`config.mk`:
```
export PLATFORM = asap7
export DESIGN_NAME = uart_dac_player_flat
export DESIGN_NICKNAME = d
export VERILOG_FILES = /design/src/rtl/dac_player_pkg.sv /design/src/rtl/uart_dac_player_if.sv /design/src/rtl/uart_dac_player_uart_rx.sv /design/src/rtl/uart_dac_player.sv /design/src/flat_wrapper.sv
export SDC_FILE = /design/constraint.sdc
export NUM_CORES = 1
export LEC_CHECK = 0
export ABC_AREA = 1
export BUFFER_PORTS_ARGS = -buffer_cell BUFx4_ASAP7_75t_R
export CAP_MARGIN = 20
export CORE_MARGIN = 0.5
export CORE_UTILIZATION = 35
export CORNER = TC
export CTS_BUF_LIST = BUFx4_ASAP7_75t_R
export DETAILED_ROUTE_END_ITERATION = 12
export PLACE_DENSITY = 0.62
export SETUP_SLACK_MARGIN = 20.0
export SLEW_MARGIN = 20
export SYNTH_ARGS = -nofsm -noshare
export SYNTH_HDL_FRONTEND = slang
export SYNTH_SLANG_ARGS = --single-unit
```
`constraint.sdc`:
```
# times in ps, capacitances in fF
create_clock -name clk_i -period 800 [get_ports clk_i]
set_clock_uncertainty 10 [all_clocks]
set_input_delay 160 -clock clk_i [delete_from_list [all_inputs] [get_ports clk_i]]
set_output_delay 160 -clock clk_i [all_outputs]
set_load 5 [all_outputs]
```
`src/rtl/dac_player_pkg.sv`:
```
// Shared types and framing constants for the UART-to-DAC playback path.
package dac_player_pkg;

    typedef enum logic [1:0] {
        IDLE  = 2'd0,
        START = 2'd1,
        DATA  = 2'd2,
        STOP  = 2'd3
    } rx_state_t;

    typedef enum logic {
        PRIME = 1'b0,
        PLAY  = 1'b1
    } player_state_t;

    typedef enum logic {
        WAIT_H = 1'b0,
        WAIT_L = 1'b1
    } asm_state_t;

    localparam int          HI_MARK      = 7;
    localparam int          RSVD         = 6;
    localparam logic [11:0] DAC_MIDSCALE = 12'h800;

    function automatic logic is_hi_byte(input logic [7:0] b);
        return b[HI_MARK] && !b[RSVD];
    endfunction

    function automatic logic is_lo_byte(input logic [7:0] b);
        return !b[HI_MARK] && !b[RSVD];
    endfunction

endpackage

```
`src/rtl/uart_dac_player_if.sv`:
```
// Host-link and DAC-side signals of the playback block.
interface uart_dac_player_if #(
    parameter int RESOLUTION = 12,
    parameter int FIFO_DEPTH = 16
);
    localparam int LEVEL_W = $clog2(FIFO_DEPTH) + 1;

    logic                  rx_i;
    logic                  en_i;
    logic [RESOLUTION-1:0] dac_o;
    logic                  playing_o;
    logic [LEVEL_W-1:0]    level_o;
    logic                  underflow_o;
    logic                  overflow_o;
    logic                  frame_err_o;

    modport master (
        output rx_i, en_i,
        input  dac_o, playing_o, level_o, underflow_o, overflow_o, frame_err_o
    );

    modport slave (
        input  rx_i, en_i,
        output dac_o, playing_o, level_o, underflow_o, overflow_o, frame_err_o
    );
endinterface

```
`src/rtl/uart_dac_player_uart_rx.sv`:
```
// 8N1 UART byte receiver with input synchronizer; stop-bit errors drop the byte.
module uart_rx
    import dac_player_pkg::*;
#(
    parameter int CLKS_PER_BIT = 319
) (
    input  logic       clk_i,
    input  logic       rst_ni,
    input  logic       rx_i,
    output logic [7:0] byte_o,
    output logic       byte_valid_o,
    output logic       frame_err_o
);
    localparam int               CNT_W   = $clog2(CLKS_PER_BIT);
    localparam logic [CNT_W-1:0] HALF_M1 = CNT_W'(CLKS_PER_BIT / 2 - 1);
    localparam logic [CNT_W-1:0] FULL_M1 = CNT_W'(CLKS_PER_BIT - 1);
    localparam logic [CNT_W-1:0] CNT_0   = {CNT_W{1'b0}};

    logic [1:0]       sync_r;
    logic             prev_r;
    logic             rx_s;
    rx_state_t        state_r, state_s;
    logic [CNT_W-1:0] cnt_r, cnt_s;
    logic [2:0]       bit_r, bit_s;
    logic [7:0]       shift_r, shift_s;
    logic             valid_r, valid_s;
    logic             ferr_r, ferr_s;

    assign rx_s = sync_r[1];

    // Next-state logic: bit timing counts from the detected falling edge.
    always_comb begin
        state_s = state_r;
        cnt_s   = cnt_r;
        bit_s   = bit_r;
        shift_s = shift_r;
        valid_s = 1'b0;
        ferr_s  = 1'b0;
        case (state_r)
            IDLE: begin
                cnt_s = CNT_0;
                if (prev_r && !rx_s) begin
                    state_s = START;
                end else begin
                    state_s = IDLE;
                end
            end
            START: begin
                if (cnt_r == HALF_M1) begin
                    cnt_s = CNT_0;
                    bit_s = 3'd0;
                    if (!rx_s) begin
                        state_s = DATA;
                    end else begin
                        state_s = IDLE;
                    end
                end else begin
                    cnt_s = cnt_r + CNT_W'(1'b1);
                end
            end
            DATA: begin
                if (cnt_r == FULL_M1) begin
                    cnt_s   = CNT_0;
                    shift_s = {rx_s, shift_r[7:1]};
                    if (bit_r == 3'd7) begin
                        state_s = STOP;
                    end else begin
                        bit_s = bit_r + 3'd1;
                    end
                end else begin
                    cnt_s = cnt_r + CNT_W'(1'b1);
                end
            end
            STOP: begin
                if (cnt_r == FULL_M1) begin
                    cnt_s   = CNT_0;
                    state_s = IDLE;
                    if (rx_s) begin
                        valid_s = 1'b1;
                    end else begin
                        ferr_s = 1'b1;
                    end
                end else begin
                    cnt_s = cnt_r + CNT_W'(1'b1);
                end
            end
            default: begin
                state_s = IDLE;
                cnt_s   = CNT_0;
            end
        endcase
    end

    // Synchronizer, receiver state and registered byte outputs.
    always_ff @(posedge clk_i or negedge rst_ni) begin
        if (!rst_ni) begin
            sync_r  <= 2'b11;
            prev_r  <= 1'b1;
            state_r <= IDLE;
            cnt_r   <= CNT_0;
            bit_r   <= 3'd0;
            shift_r <= 8'h00;
            valid_r <= 1'b0;
            ferr_r  <= 1'b0;
        end else begin
            sync_r  <= {sync_r[0], rx_i};
            prev_r  <= rx_s;
            state_r <= state_s;
            cnt_r   <= cnt_s;
            bit_r   <= bit_s;
            shift_r <= shift_s;
            valid_r <= valid_s;
            ferr_r  <= ferr_s;
        end
    end

    assign byte_o       = shift_r;
    assign byte_valid_o = valid_r;
    assign frame_err_o  = ferr_r;

endmodule

```
`src/rtl/uart_dac_player.sv`:
```
// Host-to-DAC playback: UART bytes are framed into 12-bit samples, buffered
// in a FIFO and replayed to the R-2R ladder at a fixed sample rate.
module uart_dac_player
    import dac_player_pkg::*;
#(
    parameter int CLK_FREQ    = 36_750_000,
    parameter int BAUD        = 115_200,
    parameter int SAMPLE_FREQ = 4_000,
    parameter int RESOLUTION  = 12,
    parameter int FIFO_DEPTH  = 16
) (
    input  logic             clk_i,
    input  logic             rst_ni,
    uart_dac_player_if.slave bus
);
    localparam int            CLKS_PER_BIT = CLK_FREQ / BAUD;
    localparam int            TICK         = CLK_FREQ / SAMPLE_FREQ;
    localparam int            AW           = $clog2(FIFO_DEPTH);
    localparam int            TW           = $clog2(TICK);
    localparam logic [TW-1:0] TICK_LAST    = TW'(TICK - 1);
    localparam logic [TW-1:0] TICK_0       = {TW{1'b0}};
    localparam logic [AW:0]   PTR_0        = {(AW + 1){1'b0}};
    localparam logic [AW:0]   PRIME_LEVEL  = (AW + 1)'(FIFO_DEPTH / 2);

    logic [7:0] rx_byte_s;
    logic       rx_valid_s;
    logic       rx_ferr_s;

    uart_rx #(.CLKS_PER_BIT(CLKS_PER_BIT)) u_rx (
        .clk_i        (clk_i),
        .rst_ni       (rst_ni),
        .rx_i         (bus.rx_i),
        .byte_o       (rx_byte_s),
        .byte_valid_o (rx_valid_s),
        .frame_err_o  (rx_ferr_s)
    );

    asm_state_t            asm_state_r, asm_state_s;
    logic [5:0]            hi_r, hi_s;
    logic                  push_s, asm_err_s;
    logic                  push_r, frame_err_r;
    logic [RESOLUTION-1:0] push_data_r;

    // Sample assembler: a low byte completes the frame, stray bytes flag errors.
    always_comb begin
        asm_state_s = asm_state_r;
        hi_s        = hi_r;
        push_s      = 1'b0;
        asm_err_s   = 1'b0;
        if (rx_valid_s) begin
            case (asm_state_r)
                WAIT_H: begin
                    if (is_hi_byte(rx_byte_s)) begin
                        hi_s        = rx_byte_s[5:0];
                        asm_state_s = WAIT_L;
                    end else begin
                        asm_err_s = 1'b1;
                    end
                end
                WAIT_L: begin
                    if (is_lo_byte(rx_byte_s)) begin
                        push_s      = 1'b1;
                        asm_state_s = WAIT_H;
                    end else if (is_hi_byte(rx_byte_s)) begin
                        asm_err_s = 1'b1;
                        hi_s      = rx_byte_s[5:0];
                    end else begin
                        asm_err_s   = 1'b1;
                        asm_state_s = WAIT_H;
                    end
                end
                default: asm_state_s = WAIT_H;
            endcase
        end else begin
            asm_state_s = asm_state_r;
        end
    end

    // Assembler state and the one-cycle-delayed push request.
    always_ff @(posedge clk_i or negedge rst_ni) begin
        if (!rst_ni) begin
            asm_state_r <= WAIT_H;
            hi_r        <= 6'd0;
            push_r      <= 1'b0;
            push_data_r <= {RESOLUTION{1'b0}};
            frame_err_r <= 1'b0;
        end else begin
            asm_state_r <= asm_state_s;
            hi_r        <= hi_s;
            push_r      <= push_s;
            push_data_r <= {hi_r, rx_byte_s[5:0]};
            frame_err_r <= rx_ferr_s | asm_err_s;
        end
    end

    logic [RESOLUTION-1:0] mem_r [FIFO_DEPTH];
    logic [AW:0]           wr_ptr_r, rd_ptr_r, wr_ptr_s, rd_ptr_s, level_r;
    logic [TW-1:0]         tick_cnt_r;
    player_state_t         play_state_r, play_state_s;
    logic [RESOLUTION-1:0] dac_r;
    logic                  empty_s, full_s, tick_s;
    logic                  pop_s, wr_en_s, restart_s, underflow_s, overflow_s;
    logic                  underflow_r, overflow_r;

    assign empty_s = (wr_ptr_r == rd_ptr_r);
    assign full_s  = (wr_ptr_r[AW] != rd_ptr_r[AW]) && (wr_ptr_r[AW-1:0] == rd_ptr_r[AW-1:0]);
    assign tick_s  = (tick_cnt_r == TICK_LAST);

    // Player FSM and FIFO pointer arithmetic; en_i low flushes everything.
    always_comb begin
        play_state_s = play_state_r;
        pop_s        = 1'b0;
        restart_s    = 1'b0;
        underflow_s  = 1'b0;
        if (!bus.en_i) begin
            play_state_s = PRIME;
        end else begin
            case (play_state_r)
                PRIME: begin
                    if (level_r >= PRIME_LEVEL) begin
                        play_state_s = PLAY;
                        restart_s    = 1'b1;
                    end else begin
                        play_state_s = PRIME;
                    end
                end
                PLAY: begin
                    if (tick_s && !empty_s) begin
                        pop_s = 1'b1;
                    end else if (tick_s) begin
                        underflow_s  = 1'b1;
                        play_state_s = PRIME;
                    end else begin
                        play_state_s = PLAY;
                    end
                end
                default: play_state_s = PRIME;
            endcase
        end
        // A full FIFO still accepts a push when a pop frees a slot this cycle.
        wr_en_s    = push_r && bus.en_i && (!full_s || pop_s);
        overflow_s = push_r && bus.en_i && full_s && !pop_s;
        if (!bus.en_i) begin
            wr_ptr_s = PTR_0;
            rd_ptr_s = PTR_0;
        end else begin
            wr_ptr_s = wr_ptr_r + (AW + 1)'(wr_en_s);
            rd_ptr_s = rd_ptr_r + (AW + 1)'(pop_s);
        end
    end

    // Player state, pointers, sample timer and DAC output register.
    always_ff @(posedge clk_i or negedge rst_ni) begin
        if (!rst_ni) begin
            play_state_r <= PRIME;
            wr_ptr_r     <= PTR_0;
            rd_ptr_r     <= PTR_0;
            level_r      <= PTR_0;
            tick_cnt_r   <= TICK_0;
            dac_r        <= DAC_MIDSCALE;
            underflow_r  <= 1'b0;
            overflow_r   <= 1'b0;
        end else begin
            play_state_r <= play_state_s;
            wr_ptr_r     <= wr_ptr_s;
            rd_ptr_r     <= rd_ptr_s;
            level_r      <= wr_ptr_s - rd_ptr_s;
            underflow_r  <= underflow_s;
            overflow_r   <= overflow_s;
            if (!bus.en_i || restart_s || tick_s) begin
                tick_cnt_r <= TICK_0;
            end else begin
                tick_cnt_r <= tick_cnt_r + TW'(1'b1);
            end
            if (!bus.en_i) begin
                dac_r <= DAC_MIDSCALE;
            end else if (pop_s) begin
                dac_r <= mem_r[rd_ptr_r[AW-1:0]];
            end else begin
                dac_r <= dac_r;
            end
        end
    end

    // Sample storage; validity is defined by the pointers, so no reset.
    always_ff @(posedge clk_i) begin
        if (wr_en_s) begin
            mem_r[wr_ptr_r[AW-1:0]] <= push_data_r;
        end
    end

    assign bus.dac_o       = dac_r;
    assign bus.playing_o   = (play_state_r == PLAY);
    assign bus.level_o     = level_r;
    assign bus.underflow_o = underflow_r;
    assign bus.overflow_o  = overflow_r;
    assign bus.frame_err_o = frame_err_r;

endmodule

```
`src/flat_wrapper.sv`:
```
// flat-port wrapper written by rule: the top's interface ports become plain ports
module uart_dac_player_flat import dac_player_pkg::*;
#(
    parameter int CLK_FREQ    = 36_750_000,
    parameter int BAUD        = 115_200,
    parameter int SAMPLE_FREQ = 4_000,
    parameter int RESOLUTION  = 12,
    parameter int FIFO_DEPTH  = 16
)
  (clk_i, rst_ni, bus_rx_i, bus_en_i, bus_dac_o, bus_playing_o, bus_level_o, bus_underflow_o, bus_overflow_o, bus_frame_err_o);
  uart_dac_player_if #(.RESOLUTION(RESOLUTION), .FIFO_DEPTH(FIFO_DEPTH)) bus_i ();
  input  logic clk_i;
  input  logic rst_ni;
  input wire logic [$bits(bus_i.rx_i)-1:0] bus_rx_i;
  input wire logic [$bits(bus_i.en_i)-1:0] bus_en_i;
  output wire logic [$bits(bus_i.dac_o)-1:0] bus_dac_o;
  output wire logic [$bits(bus_i.playing_o)-1:0] bus_playing_o;
  output wire logic [$bits(bus_i.level_o)-1:0] bus_level_o;
  output wire logic [$bits(bus_i.underflow_o)-1:0] bus_underflow_o;
  output wire logic [$bits(bus_i.overflow_o)-1:0] bus_overflow_o;
  output wire logic [$bits(bus_i.frame_err_o)-1:0] bus_frame_err_o;
  assign bus_i.rx_i = bus_rx_i;
  assign bus_i.en_i = bus_en_i;
  assign bus_dac_o = bus_i.dac_o;
  assign bus_playing_o = bus_i.playing_o;
  assign bus_level_o = bus_i.level_o;
  assign bus_underflow_o = bus_i.underflow_o;
  assign bus_overflow_o = bus_i.overflow_o;
  assign bus_frame_err_o = bus_i.frame_err_o;
  uart_dac_player #(.CLK_FREQ(CLK_FREQ), .BAUD(BAUD), .SAMPLE_FREQ(SAMPLE_FREQ), .RESOLUTION(RESOLUTION), .FIFO_DEPTH(FIFO_DEPTH)) u_core (.clk_i(clk_i), .rst_ni(rst_ni), .bus(bus_i));
endmodule
```
==> impl_metrics.env, run 1 <==
export IMPL_die_y_um=24.3
export IMPL_dpl_cell_count=1603
export IMPL_synth_top_cells_by_count="AO21x1, NOR2x1, DFFHQNx1"
export IMPL_tns_ps=0
export IMPL_core_um2=540
export IMPL_cts_tree="done"
export IMPL_min_from="u_core.u_rx.sync_r[0]"
export IMPL_n_antenna_cell=0
export IMPL_cts_setup_buffers=0
export IMPL_clock_latency_ps=100
export IMPL_nFillCells=2506
export IMPL_arrival_ps=614
export IMPL_drive_above_1_share_pct=14.8
export IMPL_switching_share_pct=25.9
export IMPL_async_flop_share_pct=32.4
export IMPL_synth_xor_area_share_pct=0.880
export IMPL_cts_max_level=2
export IMPL_power_switching_uw=199
export IMPL_grt_ovfl_total=0
export IMPL_cts_buffer_depth=3
export IMPL_synth_area_per_cell_um2=0.135
export IMPL_final_util_pct=37.5
export IMPL_first_global_vias=11000
export IMPL_wl_per_cell_um=2.24
export IMPL_synth_compound_area_share_pct=23.6
export IMPL_period_share_pct=68.0
export IMPL_cts_root_buf="BUFx4"
export IMPL_worst_pin_slew_ps=249
export IMPL_final_hold_viol_count=0
export IMPL_ys_ff_latch=284
export IMPL_max_slew_margin_rel_pct=22.3
export IMPL_max_freq_mhz=1840
export IMPL_numPortBuffers=24
export IMPL_timing_rr_start="u_core.wr_ptr_r[2]"
export IMPL_grt_first_pass_wirelength_um=5880
export IMPL_dr_pass1_iters=4
export IMPL_grt_max_degree=98
export IMPL_ir_drop_uv=1070
export IMPL_crit_fanout=13
export IMPL_final_setup_viol_count=0
export IMPL_num_rows=86
export IMPL_synth_warnings=1
export IMPL_fin_cells=1695
export IMPL_die_w_um=24.3
export IMPL_vias=12100
export IMPL_p_clk_share_pct=41.9
export IMPL_nets=1496
export IMPL_cts_made_buffers=49
export IMPL_synth_cell_types=40
export IMPL_initial_core_util_pct=35.3
export IMPL_area_growth_syn_to_layout_pct=6.38
export IMPL_syn_inst=1409
export IMPL_synth_top_area_cell="DFFHQNx1"
export IMPL_drt_initial_drc_count=250
export IMPL_yosys_top_cells_area="DFFHQNx1, DFFASRHQNx1, AO21x1"
export IMPL_crit_type="flop to flop"
export IMPL_rsz0062_at_grt="false"
export IMPL_endpoint_kind="flop"
export IMPL_synthSimpleGateAreaFrac_pct=20.0
export IMPL_ant_nets=0
export IMPL_p_leak_nw=180
export IMPL_pin_count=25
export IMPL_hold_path_class="flop to flop"
export IMPL_detailed_place_hpwl_um=2230
export IMPL_viasPerCell=7.16
export IMPL_synth_main_ff_cell="DFFHQNx1"
export IMPL_critPathLaunch="u_core.wr_ptr_r[2]"
export IMPL_cts_sinks=284
export IMPL_drv_cap=0
export IMPL_ctsHoldBuffers=0
export IMPL_status="completed"
export IMPL_synth_fa_ha_area_share_pct=0.214
export IMPL_synth_comb_area_leader="compound AO/OA/AOI/OAI gates"
export IMPL_drt_total_wl_um=3800
export IMPL_p_comb_share_pct=7.4
export IMPL_report_final_slew_viol_count=0
export IMPL_grt_usage_pct=7.81
export IMPL_p_per_area_nw_per_um2=3800
export IMPL_netlist_area_leader_share_pct=29.4
export IMPL_synth_area_um2=191
export IMPL_cts_resized=0
export IMPL_drc=0
export IMPL_fin_crit_ps=544
export IMPL_ys_seq_area_share_pct=47.7
export IMPL_clk_pin_slew_ps=19
export IMPL_p_int_uw=570
export IMPL_die_area_um2=592
export IMPL_start_kind="flop"
export IMPL_power_frac_seq_pct=50.7
export IMPL_place_congestion=0.555
export IMPL_required_ps=870
export IMPL_synth_most_common_cell="AO21x1"
## power by group through the flow
stage	Combinational, mW	Clock, mW	Sequential, mW
5_1_grt	0.0607	0.343	0.390
3_3_place_gp	0.0566	0	0.402
2_1_floorplan	0.0493	0	0.401
4_1_cts	0.0571	0.325	0.390
6_report	0.0571	0.322	0.390
3_5_place_dp	0.0572	0	0.402
## critical path, cell delays in order, from the launching register on
cell and delay (ps):
DFFASRHQNx1 102, XNOR2x2 52, NAND2x2 17, NOR3x1 25, NOR2x1 29, NOR2x1 59, INVx1 23, AO21x1 33
NOR2x1 21, FAx1 41, INVx1 28, NAND3x1 26, AOI21x1 13, AOI21x1 18, XOR2x1 23
## registers in the layout (all words and copies together) (netlist names), 6 cells and up
| name | flops |
|---|---|
| u_core.bus.dac_o | 12 |
| u_core.hi_r | 6 |
| u_core.mem_r | 192 |
| u_core.push_data_r | 12 |
| u_core.tick_cnt_r | 14 |
| u_core.u_rx.byte_o | 8 |
| u_core.u_rx.cnt_r | 9 |
## layout by cell type (no fill, tap or decap), types with 4 or more instances in the layout
master       count
NAND2x1         59
OR3x1           10
NOR2x2           5
TIEHIx1         92
DFFASRHQNx1     92
AND2x2          35
INVx2           10
NAND3x1          9
OA21x2          18
NOR3x1           4
OAI21x1          8
NOR2x1         235
NAND2x2          5
BUFx3            6
BUFx6f           9
AOI21x1         15
AND2x4           6
BUFx4          100
DFFHQNx1       192
OA211x2          4
AO21x2          16
AO32x1          33
AND3x1          33
AO21x1         392
INVx1          110
## layer usage
metal	vias to the layer above	routed length (um)	GRT usage, %
M7	-	0	0
M5	0	78	1.34
M2	6846	1570	18.6
M3	467	1880	16.1
M6	0	0	0
M1	4731	-	-
M4	87	264	1.91
## area by class of cell
| type | instances | area [um2] | share of cell area (%) |
|---|---|---|---|
| Tap cell | 172 | 5.02 | 2.47 |
| Multi-Input combinational cell | 909 | 85.2 | 42.0 |
| Clock inverter | 8 | 0.481 | 0.237 |
| Sequential cell | 284 | 90.9 | 44.8 |
| Tie cell | 92 | 4.02 | 1.98 |
| Clock buffer | 76 | 7.76 | 3.83 |
| Inverter | 115 | 5.18 | 2.55 |
| Timing Repair Buffer | 39 | 4.29 | 2.11 |
## worst paths after layout
| kind | end | slack [ps] | cells after the start |
|---|---|---|---|
| max | u_core.bus.level_o[4] | 256 | 14 |
| min | u_core.u_rx.sync_r[1] | 38 | 1 |
| max reg2reg | u_core.bus.level_o[4] | 256 | 14 |
| min reg2reg | u_core.u_rx.sync_r[1] | 38 | 1 |
| max in group asynchronous | u_core.bus.dac_o[6] | 579 | 2 |
| min in group asynchronous | u_core.tick_cnt_r[12] | 69 | 1 |
## kinds of logic after synthesis
kind of cell / count (synthesis)
other cells: 1
flops: 284
buf+inv: 215
compound gates: 487
simple gates: 410
xor+xnor: 10
fa+ha+maj: 2
## per-stage QoR
step	hold WS [ps]	setup WS, ps	total power [mW]	cell area, um2
floorplan	36.6	262	0.451	195
global placement	37.7	222	0.459	193
detailed placement	38.6	218	0.460	193
CTS	37.9	262	0.773	202
global route	38.6	234	0.794	203
finish	38.0	256	0.770	203
Power figures use the tool's default switching activity.
==> run 2, diff against run 1 <==
PLACE_DENSITY = 0.64   (was 0.62)
clock period = 489 ps   (was 800 ps; I/O delays follow)
==> run 2 against run 1 <==
  * Combinational power up 70%
  * Highest routed layer unchanged
  * Critical path type unchanged
  * Setup slack worse by 210 ps
  * Via count up 1.9%
==> impl_metrics.env, run 2 (synthesized netlist as in run 1, its figures left out) <==
export IMPL_status="completed"
export IMPL_clk_pin_slew_ps=20
export IMPL_grt_busiest_layer="M2"
export IMPL_first_global_vias=11300
export IMPL_worst_pin_slew_ps=311
export IMPL_core_um2=540
export IMPL_viasPerCell=7.22
export IMPL_design_area_um2=204
export IMPL_ant_nets=0
export IMPL_initial_core_util_pct=35.3
export IMPL_m2_usage_pct=19.5
export IMPL_drv_cap=0
export IMPL_start_kind="flop"
export IMPL_m3_usage_pct=14.9
export IMPL_nFillCells=2554
export IMPL_die_w_um=24.3
export IMPL_tns_ps=0
export IMPL_numPortBuffers=24
export IMPL_cts_buffer_depth=3
export IMPL_multiInputGateArea_um2=85.2
export IMPL_grt_first_pass_wirelength_um=5870
export IMPL_required_ps=559
export IMPL_rsz0062_at_grt="false"
export IMPL_die_area_um2=592
export IMPL_cts_sinks=284
export IMPL_area_growth_syn_to_layout_pct=7.07
export IMPL_wl_per_cell_um=2.19
export IMPL_hold_path_class="primary input to flop"
export IMPL_cts_root_buf="BUFx4"
export IMPL_cts_tree="done"
export IMPL_crit_type="flop to flop"
export IMPL_p_per_area_nw_per_um2=6140
export IMPL_fin_crit_ps=447
export IMPL_num_rows=86
export IMPL_grt_ovfl_total=0
export IMPL_clock_latency_ps=99
export IMPL_arrival_ps=518
export IMPL_power_switching_uw=331
export IMPL_grt_usage_pct=7.69
export IMPL_switching_share_pct=26.4
export IMPL_dr_pass1_iters=4
export IMPL_layout_common_cells="AO21x1, NOR2x1, DFFHQNx1"
export IMPL_crit_fanout=5
export IMPL_p_int_uw=921
export IMPL_cts_resized=0
export IMPL_p_leak_nw=182
export IMPL_largest_reg_flops=192
export IMPL_drt_initial_drc_count=282
export IMPL_detailed_place_hpwl_um=2190
export IMPL_drt_total_wl_um=3740
export IMPL_cts_made_buffers=47
export IMPL_period_share_pct=91.4
export IMPL_max_freq_mhz=2240
export IMPL_final_hold_viol_count=0
export IMPL_nets=1508
export IMPL_grt_max_degree=99
export IMPL_n_antenna_cell=0
export IMPL_endpoint_kind="flop"
export IMPL_drive_above_1_share_pct=15.8
export IMPL_max_slew_margin_rel_pct=2.82
export IMPL_layout_cells_most_common="AO21x1"
export IMPL_drc=0
export IMPL_grtUsagem4_pct=1.86
export IMPL_fin_cells=1712
export IMPL_cts_max_level=2
export IMPL_place_congestion=0.539
export IMPL_placed_area_um2=196
export IMPL_p_clk_share_pct=41.4
export IMPL_vias=12400
export IMPL_pin_count=25
export IMPL_seqCellArea_um2=90.9
export IMPL_power_frac_seq_pct=50.9
export IMPL_p_comb_share_pct=7.7
export IMPL_report_final_slew_viol_count=0
export IMPL_die_y_um=24.3
export IMPL_ir_drop_uv=1480
export IMPL_final_setup_viol_count=0
export IMPL_dpl_cell_count=1623
==> run 2: cell types whose count changed in the layout (fill, tap and decap cells not counted), sizes merged <==
cell | previous run | this run
BUF | 115 | 124
INV | 123 | 131
==> run 2: final timing paths <==
kind                                            start                     to  slack [ps]  cells after the start
max in group asynchronous                      rst_ni  u_core.u_rx.byte_o[1]         350                      2
worst max-delay path             u_core.tick_cnt_r[0]  u_core.bus.level_o[4]          42                     15
worst min register to register  u_core.u_rx.sync_r[0]  u_core.u_rx.sync_r[1]          35                      1
worst min-delay path                         bus_rx_i  u_core.u_rx.sync_r[0]          15                      2
min in group asynchronous                      rst_ni   u_core.u_rx.cnt_r[5]          16                      1
worst max register to register   u_core.tick_cnt_r[0]  u_core.bus.level_o[4]          42                     15
==> run 2: layer usage <==
| metal | vias to the layer above | share of wire (%) | wire, um |
|---|---|---|---|
| M7 | - | 0 | 0 |
| M5 | 0 | 1.6 | 59 |
| M1 | 4759 | - | - |
| M3 | 618 | 46 | 1740 |
| M6 | 0 | 0 | 0 |
| M2 | 6923 | 42 | 1590 |
| M4 | 65 | 9.4 | 353 |
==> run 2: area by class of cell <==
class,instances,share of cell area (%)
Sequential cell,284,44.5
Tie cell,92,1.97
Clock buffer,71,3.55
Tap cell,172,2.46
Multi-Input combinational cell,909,41.8
Inverter,115,2.55
Timing Repair Buffer,53,2.72
Clock inverter,16,0.471
==> run 2: power by group through the flow <==
stage	Combinational [mW]	Clock [mW]	Sequential, mW
final	0.0968	0.518	0.638
after CTS	0.0965	0.525	0.638
after detailed placement	0.0963	0	0.659
after floorplan	0.0809	0	0.656
after global routing	0.103	0.551	0.638
after global placement	0.0952	0	0.658
==> run 2: critical path, cell delays in order (launching register included) <==
cell	delay, ps
DFFASRHQNx1	69
INVx2	24
NOR2x1	19
NAND3x1	26
INVx1	13
NAND2x1	22
AOI21x1	22
NAND2x2	27
AND3x1	43
NOR2x2	17
FAx1	31
INVx1	24
NAND3x1	22
AOI21x1	14
AOI21x1	18
XOR2x1	23
==> run 2: repair_timing <==
item	CTS	global route
endpoints found under the hold margin	1	0
setup endpoints to repair	0	1
setup buffers	0	1
hold buffers	1	0
==> run 2: metrics by stage <==
step                power (mW)  utilization (%)  hold slack [ps]  setup WS, ps
global placement         0.754             36.2             36.9          10.4
CTS                       1.26             37.8             9.04          27.4
finish                    1.25             37.8             14.7          41.8
detailed placement       0.755             36.2             37.6          2.59
global route              1.29             37.8             5.27          21.8
floorplan                0.737                -             36.6          21.4
==> run 3, diff against run 2 <==
CTS_CLUSTER_SIZE = 40   (was default)
PLACE_DENSITY = 0.62   (was 0.64)
clock period = 420 ps   (was 489 ps; I/O delays follow)
==> run 3 against run 2 <==
  * Highest routed layer unchanged
  * Via count is 0.66% higher
  * Routed wire length hardly changed
  * Largest power group unchanged
  * Sequential power is 16% higher
  * Count of clock-buffer cells in the layout is 4 lower
  * Critical path type unchanged
  * Combinational power is 24% higher
  * Setup slack worse by 34 ps
  * Hold slack worse by 0.83 ps
  * Sequential share of layout area is 0.89 points lower
  * Maximum frequency is 8.5% higher
==> impl_metrics.env, run 3 (synthesized netlist as in run 1, its figures left out) <==
export IMPL_status="completed"
export IMPL_drt_initial_drc_count=217
export IMPL_cts_tree="done"
export IMPL_die_w_um=24.3
export IMPL_hold_path_class="primary input to asynchronous set/reset pin"
export IMPL_grt_ovfl_total=0
export IMPL_ant_nets=0
export IMPL_final_hold_viol_count=0
export IMPL_grt_max_degree=98
export IMPL_required_ps=489
export IMPL_endpoint_kind="flop"
export IMPL_layout_common_cells="AO21x1, NOR2x1, DFFHQNx1"
export IMPL_arrival_ps=482
export IMPL_design_area_um2=208
export IMPL_cts_max_level=2
export IMPL_report_final_slew_viol_count=0
export IMPL_nets=1552
export IMPL_multiInputGateArea_um2=85.3
export IMPL_cts_buffer_depth=3
export IMPL_num_rows=86
export IMPL_seqCellArea_um2=90.9
export IMPL_crit_end="u_core.bus.level_o[4]"
export IMPL_max_freq_mhz=2430
export IMPL_detailed_place_hpwl_um=2340
export IMPL_p_per_area_nw_per_um2=6900
export IMPL_pin_count=25
export IMPL_timing_rr_start="u_core.rd_ptr_r[0]"
export IMPL_initial_core_util_pct=35.3
export IMPL_first_global_vias=11400
export IMPL_cts_made_buffers=47
export IMPL_fin_crit_ps=412
export IMPL_holdWs_ps=13.9
export IMPL_cts_sinks=284
export IMPL_crit_fanout=3
export IMPL_period_share_pct=98.2
export IMPL_final_setup_viol_count=0
export IMPL_largest_reg_flops=192
export IMPL_die_y_um=24.3
export IMPL_nFillCells=2571
export IMPL_core_um2=540
export IMPL_reg2reg_slack_ps=8
export IMPL_p_leak_nw=193
export IMPL_layout_cells_most_common="AO21x1"
export IMPL_cts_root_buf="BUFx4"
export IMPL_die_area_um2=592
export IMPL_dpl_cell_count=1654
export IMPL_grt_usage_pct=7.65
export IMPL_viasPerCell=7.12
export IMPL_drt_total_wl_um=3740
export IMPL_rsz0062_at_grt="true"
export IMPL_worstReg2RegEnd="u_core.bus.level_o[4]"
export IMPL_clock_latency_ps=99
export IMPL_max_slew_margin_rel_pct=49.7
export IMPL_placed_area_um2=199
export IMPL_wl_per_cell_um=2.14
export IMPL_drc=0
export IMPL_worst_pin_slew_ps=161
export IMPL_critPathLaunch="u_core.rd_ptr_r[0]"
export IMPL_crit_type="flop to flop"
export IMPL_rr_worst_depth=14
export IMPL_ir_drop_uv=2020
export IMPL_p_total_mw=1.44
export IMPL_start_kind="flop"
export IMPL_numPortBuffers=24
export IMPL_clk_pin_slew_ps=18
export IMPL_vias=12400
export IMPL_final_util_pct=38.5
export IMPL_n_antenna_cell=0
export IMPL_grt_first_pass_wirelength_um=5840
export IMPL_fin_cells=1747
export IMPL_area_growth_syn_to_layout_pct=9.26
export IMPL_drv_cap=0
export IMPL_place_congestion=0.550
export IMPL_dr_pass1_iters=4
export IMPL_drive_above_1_share_pct=17.9
==> run 3: power by group <==
| part | internal (mW) | leakage (nW) | switching [mW] |
|---|---|---|---|
| combinational | 0.0467 | 130 | 0.0728 |
| sequential | 0.724 | 54.2 | 0.0189 |
| clock | 0.289 | 8.61 | 0.286 |
==> run 3: stage by stage <==
stage,TNS [ps],setup slack (ps)
finish,0,7.69
global route,-7.95,-7.95
CTS,0,5.17
detailed placement,-257,-35.0
global placement,-180,-28.6
floorplan,-36.8,-36.0
==> run 3: layout make-up <==
class,count,share of cell area [%]
timing repair inverter,1,0.0560
clock buffer,67,3.28
timing repair buffer,96,4.82
sequential,284,43.6
clock inverter,11,0.322
multi-input combinational,909,41.0
tie,92,1.93
tap,172,2.41
inverter,115,2.57
==> run 3: worst min-delay path by stage <==
stage / startpoint / end / slack (ps) / depth (start not counted)
floorplan: u_core.u_rx.sync_r[0] / u_core.u_rx.sync_r[1] / 37 / 1
global placement: u_core.u_rx.sync_r[0] / u_core.u_rx.sync_r[1] / 37 / 1
detailed placement: u_core.u_rx.sync_r[0] / u_core.u_rx.sync_r[1] / 38 / 1
CTS: rst_ni / u_core.tick_cnt_r[7] / 12 / 2
global route: rst_ni / u_core.tick_cnt_r[8] / 10 / 2
finish: rst_ni / u_core.tick_cnt_r[6] / 14 / 2
==> run 3: routing by layer <==
metal	share of wire, %	global-route usage, %	wire (um)
M3	49	15.6	1840
M2	41	18.8	1540
M6	0	0	0
M7	0	0	0
M5	1.8	1.24	67
M4	7.8	1.54	292
==> run 3: what timing repair did <==
action,CTS,global route
gates cloned,0,1
endpoints found under the hold margin,6,0
pin swaps,11,5
setup endpoints to repair,15,16
hold buffers,3,0
setup buffers,9,2
resized for setup,10,12
==> run 3: worst max-delay path: stages, from the launching register on <==
cell and delay (ps):
DFFASRHQNx1 76, XNOR2x1 33, NAND2x2 21, NOR2x2 15, AND2x4 21, AOI21x1 18
NAND2x2 13, AND2x2 21, OR3x1 33, FAx1 31, INVx1 24, NAND3x1 21
AOI21x1 14, AOI21x1 17, XOR2x1 23
